[config.mk]
export PLATFORM = asap7
export DESIGN_NAME = fetch_sequencer
export DESIGN_NICKNAME = d
export VERILOG_FILES = /design/src/rtl/fetch_sequencer.sv
export SDC_FILE = /design/constraint.sdc
export NUM_CORES = 1
export LEC_CHECK = 0
export ABC_AREA = 1
export BUFFER_PORTS_ARGS = -buffer_cell BUFx2_ASAP7_75t_R
export CELL_PAD_IN_SITES_DETAIL_PLACEMENT = 0
export CELL_PAD_IN_SITES_GLOBAL_PLACEMENT = 1
export CORE_UTILIZATION = 45
export CORNER = WC
export CTS_BUF_LIST = BUFx16f_ASAP7_75t_R
export CTS_CLUSTER_DIAMETER = 50
export DETAILED_ROUTE_END_ITERATION = 12
export GPL_ROUTABILITY_DRIVEN = 1
export GPL_TIMING_DRIVEN = 0
export PLACE_DENSITY = 0.95
export SETUP_SLACK_MARGIN = 20.0
export SLEW_MARGIN = 20
export SYNTH_ARGS = -nofsm -noshare
export SYNTH_HDL_FRONTEND = slang
export SYNTH_SLANG_ARGS = --single-unit
[constraint.sdc]
# times in ps, capacitances in fF
create_clock -name clk -period 1570 [get_ports clk]
set_clock_uncertainty 20 [all_clocks]
set_input_delay 314 -clock clk [delete_from_list [all_inputs] [get_ports clk]]
set_output_delay 314 -clock clk [all_outputs]
set_load 1 [all_outputs]
[src/rtl/fetch_sequencer.sv]
// Fetch-stage control: arbitrates freeze, branch, jump, halt and load-use requests
// into PC hold/redirect and pipeline squash controls, deferring redirects seen during a freeze.
module fetch_sequencer #(
  parameter int FLUSH_CYCLES = 1,
  parameter int ADDR_W       = 32
) (
  input  logic              clk,
  input  logic              reset,
  input  logic              mem_busy,
  input  logic              branch_taken,
  input  logic [ADDR_W-1:0] branch_target,
  input  logic              jump_valid,
  input  logic [ADDR_W-1:0] jump_target,
  input  logic              halt_req,
  input  logic              resume,
  input  logic              load_use_hazard,
  output logic              stall_flush,
  output logic              PC_Src,
  output logic [ADDR_W-1:0] PC_jump,
  output logic              if_id_flush,
  output logic              id_ex_bubble,
  output logic [1:0]        fsm_state,
  output logic [15:0]       stall_cycles
);

  typedef enum logic [1:0] {RUN = 2'd0, STALL = 2'd1, FLUSH = 2'd2, HALT = 2'd3} state_e;

  localparam logic [3:0] FLUSH_INIT = 4'(FLUSH_CYCLES);

  state_e              state_q, state_d;
  logic                pend_valid_q, pend_valid_d;
  logic [ADDR_W-1:0]   pend_target_q, pend_target_d;
  logic [3:0]          flush_cnt_q, flush_cnt_d;
  logic [15:0]         stall_cycles_q, stall_cycles_d;

  logic                sf, src, flush, bub;
  logic [ADDR_W-1:0]   pcj;
  logic                cap_en;
  logic [ADDR_W-1:0]   cap_target;

  // A branch always overrides a queued target; a jump only fills an empty slot.
  always_comb begin
    cap_en     = branch_taken || (jump_valid && !pend_valid_q);
    cap_target = branch_taken ? branch_target : jump_target;
  end

  always_comb begin
    state_d       = state_q;
    pend_valid_d  = pend_valid_q;
    pend_target_d = pend_target_q;
    flush_cnt_d   = flush_cnt_q;
    sf            = 1'b0;
    src           = 1'b0;
    flush         = 1'b0;
    bub           = 1'b0;
    pcj           = '0;
    unique case (state_q)
      RUN: begin
        if (mem_busy) begin
          sf      = 1'b1;
          state_d = STALL;
          if (cap_en) begin
            pend_valid_d  = 1'b1;
            pend_target_d = cap_target;
          end
        end else if (pend_valid_q || branch_taken || jump_valid) begin
          src          = 1'b1;
          flush        = 1'b1;
          bub          = pend_valid_q || branch_taken;
          pcj          = pend_valid_q ? pend_target_q :
                         (branch_taken ? branch_target : jump_target);
          pend_valid_d = 1'b0;
          state_d      = FLUSH;
          flush_cnt_d  = FLUSH_INIT;
        end else if (halt_req) begin
          sf      = 1'b1;
          state_d = HALT;
        end else if (load_use_hazard) begin
          sf  = 1'b1;
          bub = 1'b1;
        end
      end
      STALL: begin
        sf = 1'b1;
        if (cap_en) begin
          pend_valid_d  = 1'b1;
          pend_target_d = cap_target;
        end
        if (!mem_busy) state_d = RUN;
      end
      FLUSH: begin
        // Requests here come from wrong-path instructions and are dropped.
        flush = 1'b1;
        if (mem_busy) begin
          sf = 1'b1;
        end else begin
          flush_cnt_d = flush_cnt_q - 4'd1;
          if (flush_cnt_q == 4'd1) state_d = RUN;
        end
      end
      HALT: begin
        sf = 1'b1;
        if (resume) state_d = RUN;
      end
      default: state_d = RUN;
    endcase
    stall_cycles_d = (sf && stall_cycles_q != 16'hFFFF) ? stall_cycles_q + 16'd1 : stall_cycles_q;
  end

  always_ff @(posedge clk or posedge reset) begin
    if (reset) begin
      state_q        <= RUN;
      pend_valid_q   <= 1'b0;
      pend_target_q  <= '0;
      flush_cnt_q    <= 4'd0;
      stall_cycles_q <= 16'd0;
    end else begin
      state_q        <= state_d;
      pend_valid_q   <= pend_valid_d;
      pend_target_q  <= pend_target_d;
      flush_cnt_q    <= flush_cnt_d;
      stall_cycles_q <= stall_cycles_d;
    end
  end

  assign stall_flush  = sf & ~reset;
  assign PC_Src       = src & ~reset;
  assign PC_jump      = reset ? '0 : pcj;
  assign if_id_flush  = flush & ~reset;
  assign id_ex_bubble = bub & ~reset;
  assign fsm_state    = state_q;
  assign stall_cycles = stall_cycles_q;

  assert property (@(posedge clk) disable iff (reset) !(PC_Src && stall_flush));

endmodule
==> run_results.csv, run 1 <==
group,metric,value,unit
die,start_util,46.5,%
place,dp_slack,597,ps
finish,layout-drive-gt1-share,41.3,%
drt,drc,0,
clocking,cts_tree,"done",
setup_path,slowest_delay,67,ps
sta,holdWs,76.1,ps
drt,via_per_inst,6.18,
sta,max_freq,1030,MHz
setup_path,startpoint,"reset",
setup_path,crit_top_cell,"BUFx2",
logic_synthesis,synth_ff_type,"DFFASRHQNx1",
finish,insertedDiodeCount,0,
power,power_density,2460,nW/um2
die,row_count,41,
die,die_w,13.4,um
sta,final_max_slew_viol_count,0,
clocking,cts_num_sinks,55,
finish,stdcell_count,736,
place,dp_hpwl,1000,um
sta,setup_viol,0,
power,p_total,0.183,mW
logic_synthesis,syn_inst,465,
sta,layout_setup_ws,599,ps
place,place_inst,728,
clocking,clkTransAtPathRegs,18,ps
clocking,root_buffer,"BUFx16f",
setup_path,worst_setup_path_start_kind,"primary input",
clocking,cts_buffer_depth,2,
logic_synthesis,synth_simple_gate_area_share,33.1,%
setup_path,critPathCaptureType,"output port",
setup_path,crit_required,1236,ps
hold_path,holdCritStartpoint,"stall_cycles[15]$_DFFE_PP0P_",
logic_synthesis,synth_top_area_share,35.8,%
logic_synthesis,yosys.area_share.xor_xnor,4.40,%
drt,vias,4551,
clocking,htree_levels,2,
logic_synthesis,ys_top_cells_by_area,"DFFASRHQNx1, AO21x1, NOR2x1, AND2x2, XOR2x2",
global_route,grt_pass1_vias,4507,
logic_synthesis,synth.most_common_cell,"AO21x1",
run,drv_cap,0,
drt,firstDrtPassIters,3,
sta,hold_viol,0,
global_route,gr-total-overflow,0,
sta,slew_headroom,61.3,%
logic_synthesis,synth_compound_area_share,20.3,%
clocking,clkLatencyLatePin,57,ps
logic_synthesis,ys_seq_elements,55,
finish,fin_nets,725,
finish,area_growth,27.9,%
drt,dr_wl_m3,592,um
setup_path,worst_ep_arrival_time,637,ps
place,portBuffers,125,
setup_path,cp_num_buf_inv,5,
finish,finish.instance_area,74.6,um2
drt,wire_per_inst,1.70,um
logic_synthesis,synth_top_cell_by_area,"DFFASRHQNx1",
die,ios,126,
logic_synthesis,synthesis.area,58.3,um2
logic_synthesis,syn_avg_cell_area,0.125,um2
logic_synthesis,yosys.area_share.adder,0,%
clocking,cts_hold_buf,0,
clocking,cts_buffers,5,
setup_path,r2r-start,"stall_cycles[0]$_DFFE_PP0P_",
sta,worst_pin_slew,124,ps
drt,wl_m2,483,um
die,dieArea,179,um2
power,p_leak,844,nW
global_route,grt_usage,8.57,%
finish,final_core_util,59.4,%
drt,finalWirelength,1250,um
setup_path,path_cells,"BUFx2 > INVx3 > BUFx12f > AND3x1 > BUFx2 > AND2x2 > BUFx2",
setup_path,critPathKind,"in2out",
place,gp_congestion,0.557,
sta,rsz0062_at_grt,"no",
logic_synthesis,async_reset_ff_share,100,%
status,status,"complete, no violations",
global_route,grt_max_degree,25,
sta,final.setup.tns,0,ps
drt,drt_iter0_drc,98,
setup_path,cp_slowest_cell,"AND3x1",
logic_synthesis,ys_seq_area_share,35.8,%
sta,period_share,61.9,%
place,postPlaceCellArea,72.8,um2
drt,ant_nets,0,
drt,route.m4.wl,115,um
sta,fin_crit,971,ps
die,fp.dieH,13.4,um
setup_path,path_max_fanout,22,
global_route,grt_pass1_wl,2030,um
logic_synthesis,synth.distinct_cells,25,
finish,fill_cells,700,
clocking,cts_resized,0,
logic_synthesis,synthTopCellsByCount,"AO21x1, NOR2x1, AND2x2, DFFASRHQNx1, INVx1",
die,coreArea,126,um2
power,irDropWorstVdd,896,uV
setup_path,critPathTopFamily,"buffers and inverters",
logic_synthesis,yosysWarningCount,1,
hold_path,min_path_type,"reg2reg",
logic_synthesis,synth_comb_area_leader,"simple AND/OR/NAND/NOR gates",
clocking,postCtsSetupRepairBufs,0,
layout by cell type, fill, tap and decap left out, types with 10 or more instances in the layout:
master       netlist  layout
BUFx2             20     145
OAI21x1           20      20
AO21x1           101     101
NAND2x1           23      23
NOR2x1            82      82
AND2x2            70      70
INVx1             29      28
TIEHIx1            1      55
DFFASRHQNx1       55      55
NAND2x2           10      10
XOR2x2            15      15
final timing paths:
kind,end,slack [ps],depth (start not counted)
setup / recovery,PC_jump[30],599,7
hold / removal,stall_cycles[15]$_DFFE_PP0P_,76,1
setup reg to reg,stall_cycles[2]$_DFFE_PP0P_,1127,7
hold reg to reg,stall_cycles[15]$_DFFE_PP0P_,76,1
max in group asynchronous,pend_target_q[6]$_DFFE_PP0P_,1188,3
min in group asynchronous,pend_target_q[26]$_DFFE_PP0P_,255,2
flip-flops by register name (all words and copies together), names as in the netlist:
| register | flops |
|---|---|
| pend_valid_q | 1 |
| stall_cycles | 16 |
| flush_cnt_q | 4 |
| pend_target_q | 32 |
| fsm_state | 2 |
per-layer routing:
layer  part of all wire, %  track usage, %  vias to the layer above
M1                       -               -                     1800
M2                      39            18.8                     2413
M3                      47            17.5                      269
M4                     9.2            2.74                       69
M5                     5.0            2.82                        0
M6                       0               0                        0
M7                       0               0                        -
area by class of cell:
class	instances	area (um2)	share of cell area, %
inverter	35	1.65	2.21
multi-input combinational	349	33.7	45.2
tie	55	2.41	3.23
timing repair buffer	127	9.70	13.0
sequential	55	20.8	28.0
clock inverter	3	0.190	0.254
clock buffer	5	1.60	2.15
buffer	25	2.13	2.85
tap	82	2.39	3.21
report_power, final:
part / internal, mW / switching (mW) / leakage, nW / total (mW)
Combinational: 0.0460 / 0.0478 / 684 / 0.0945
Sequential: 0.0475 / 0.0117 / 122 / 0.0593
Clock: 0.0177 / 0.0118 / 37.8 / 0.0295
Total: 0.111 / 0.0714 / 844 / 0.183
logic make-up (layout without fill, tap and decap cells):
| logic type | count (synthesis) | count (layout) |
|---|---|---|
| xor gates and xnor gates | 16 | 16 |
| and+or+nand+nor | 206 | 206 |
| buffers and inverters | 60 | 195 |
| other | 1 | 55 |
| DFF | 55 | 55 |
| AOI/OAI and AO/OA | 127 | 127 |
Note: power is estimated with default switching activity, not from simulation.
==> run 2, diff against run 1 <==
--- a/config.mk
+++ b/config.mk
@@ -9,14 +9,14 @@
 export BUFFER_PORTS_ARGS = -buffer_cell BUFx2_ASAP7_75t_R
 export CELL_PAD_IN_SITES_DETAIL_PLACEMENT = 0
 export CELL_PAD_IN_SITES_GLOBAL_PLACEMENT = 1
-export CORE_UTILIZATION = 45
+export CORE_UTILIZATION = 41
 export CORNER = WC
 export CTS_BUF_LIST = BUFx16f_ASAP7_75t_R
 export CTS_CLUSTER_DIAMETER = 50
 export DETAILED_ROUTE_END_ITERATION = 12
 export GPL_ROUTABILITY_DRIVEN = 1
 export GPL_TIMING_DRIVEN = 0
-export PLACE_DENSITY = 0.95
+export PLACE_DENSITY = 0.92
 export SETUP_SLACK_MARGIN = 20.0
 export SLEW_MARGIN = 20
 export SYNTH_ARGS = -nofsm -noshare
==> constraint.sdc (replaced) <==
# times in ps, capacitances in fF
create_clock -name clk -period 950 [get_ports clk]
set_clock_uncertainty 20 [all_clocks]
set_input_delay 190 -clock clk [delete_from_list [all_inputs] [get_ports clk]]
set_output_delay 190 -clock clk [all_outputs]
set_load 1 [all_outputs]
==> run_results.csv, run 2 (same netlist as run 1, synthesis figures left out) <==
group,metric,value,unit
finish,regMostFlops,"pend_target_q",
drt,top_layer,"M5",
sta,setup_viol,0,
setup_path,worst_ep_arrival_time,517,ps
clocking,clkTransAtPathRegs,17,ps
power,power_density,4050,nW/um2
die,coreArea,138,um2
setup_path,r2r-start,"stall_cycles[0]$_DFFE_PP0P_",
sta,final_max_slew_viol_count,0,
sta,period_share,76.6,%
global_route,grt_max_degree,20,
clocking,root_buffer,"BUFx16f",
clocking,postCtsSetupRepairBufs,0,
place,dp_hpwl,1040,um
drt,wl_m2,505,um
run,drv_cap,0,
hold_path,worst_hold_path.endpoint,"stall_cycles[15]$_DFFE_PP0P_",
setup_path,critPathCaptureType,"output port",
drt,dr_wl_m3,603,um
global_route,grt_usage,8.27,%
finish,layout-drive-gt1-share,41.2,%
setup_path,worst_setup_path_start_kind,"primary input",
setup_path,crit_required,740,ps
setup_path,startpoint,"reset",
finish,insertedDiodeCount,0,
sta,final.setup.tns,0,ps
die,die_w,13.9,um
finish,fin_nets,726,
status,status,"complete, no violations",
finish,layout_commonest_cell,"BUFx2",
place,gp_congestion,0.549,
clocking,cts_tree,"done",
clocking,cts_buffer_depth,2,
sta,rsz0062_at_grt,"no",
hold_path,min_path_type,"reg2reg",
die,fp.dieH,13.9,um
die,dieArea,194,um2
clocking,cts_hold_buf,0,
drt,ant_nets,0,
drt,drt_iter0_drc,90,
setup_path,reg2reg_setup_slack,508,ps
sta,worst_pin_slew,132,ps
drt,via_per_inst,6.15,
die,row_count,43,
drt,wire_per_inst,1.76,um
place,portBuffers,125,
sta,layout_setup_ws,223,ps
die,ios,126,
hold_path,holdCritStartpoint,"stall_cycles[15]$_DFFE_PP0P_",
die,start_util,42.3,%
clocking,cts_buffers,5,
clocking,cts_num_sinks,55,
hold_path,min_path_cells,1,
sta,slew_headroom,58.7,%
sta,fin_crit,727,ps
power,irDropWorstVdd,1370,uV
clocking,clkLatencyLatePin,58,ps
drt,finalWirelength,1310,um
setup_path,r2r-end,"stall_cycles[4]$_DFFE_PP0P_",
finish,final_cell_mix,"BUFx2, AO21x1, NOR2x1, AND2x2",
clocking,cts_resized,0,
sta,max_freq,1370,MHz
clocking,htree_levels,2,
global_route,grt_pass1_wl,2120,um
place,dp_slack,223,ps
drt,drc,0,
setup_path,path_max_fanout,15,
sta,hold_viol,0,
setup_path,ff2ff_path_depth,8,
global_route,grt_pass1_vias,4519,
global_route,gr-total-overflow,0,
drt,vias,4559,
finish,largest_reg_flops,32,
power,p_leak,843,nW
setup_path,critPathKind,"in2out",
drt,firstDrtPassIters,4,
finish,area_growth,28.1,%
drt,route.m4.wl,131,um
## run 2: how the worst max path moves through the flow
stage                             end  slack [ps]  depth (start not counted)
after global routing      PC_jump[30]         205                          7
after detailed placement  PC_jump[30]         223                          7
after floorplan           PC_jump[22]          72                          4
after global placement    PC_jump[30]        -107                          6
after CTS                 PC_jump[30]         222                          7
final                     PC_jump[30]         223                          7
## run 2: worst max-delay path, cell delays in order
cell and delay [ps]:
BUFx2 27, INVx3 38, BUFx10 56, AND3x1 68
BUFx2 65, AND2x2 38, BUFx2 29
## run 2: layer usage
layer | GRT usage (%) | vias to the layer above
M1 | - | 1802
M2 | 18.8 | 2422
M3 | 16.2 | 269
M4 | 2.87 | 66
M5 | 2.61 | 0
M6 | 0 | 0
M7 | 0 | -
## run 2: through the flow
step	cell area, um2	power (mW)	util, %	cells	hold slack (ps)
3_5_place_dp	72.9	0.255	52.9	733	72.9
5_1_grt	74.7	0.315	54.2	741	80.3
2_1_floorplan	60.7	0.226	-	519	65.8
3_3_place_gp	72.3	0.251	52.4	730	69.9
6_report	74.7	0.302	54.2	741	70.8
4_1_cts	74.7	0.304	54.2	741	73.4
## run 2: final cells by class
| cell class | instances | area (um2) |
|---|---|---|
| Buffer | 25 | 2.13 |
| Multi-Input combinational cell | 349 | 33.7 |
| Fill cell | 801 | 63.2 |
| Sequential cell | 55 | 20.8 |
| Tap cell | 86 | 2.51 |
| Timing Repair Buffer | 128 | 9.72 |
| Inverter | 35 | 1.65 |
| Clock inverter | 3 | 0.160 |
| Clock buffer | 5 | 1.60 |
| Tie cell | 55 | 2.41 |
## run 2: report_power, final
| group | switching (mW) | internal (mW) | leakage (nW) |
|---|---|---|---|
| registers | 0.0194 | 0.0785 | 122 |
| logic | 0.0794 | 0.0760 | 684 |
| clock network | 0.0192 | 0.0290 | 37.1 |
| total | 0.118 | 0.183 | 843 |
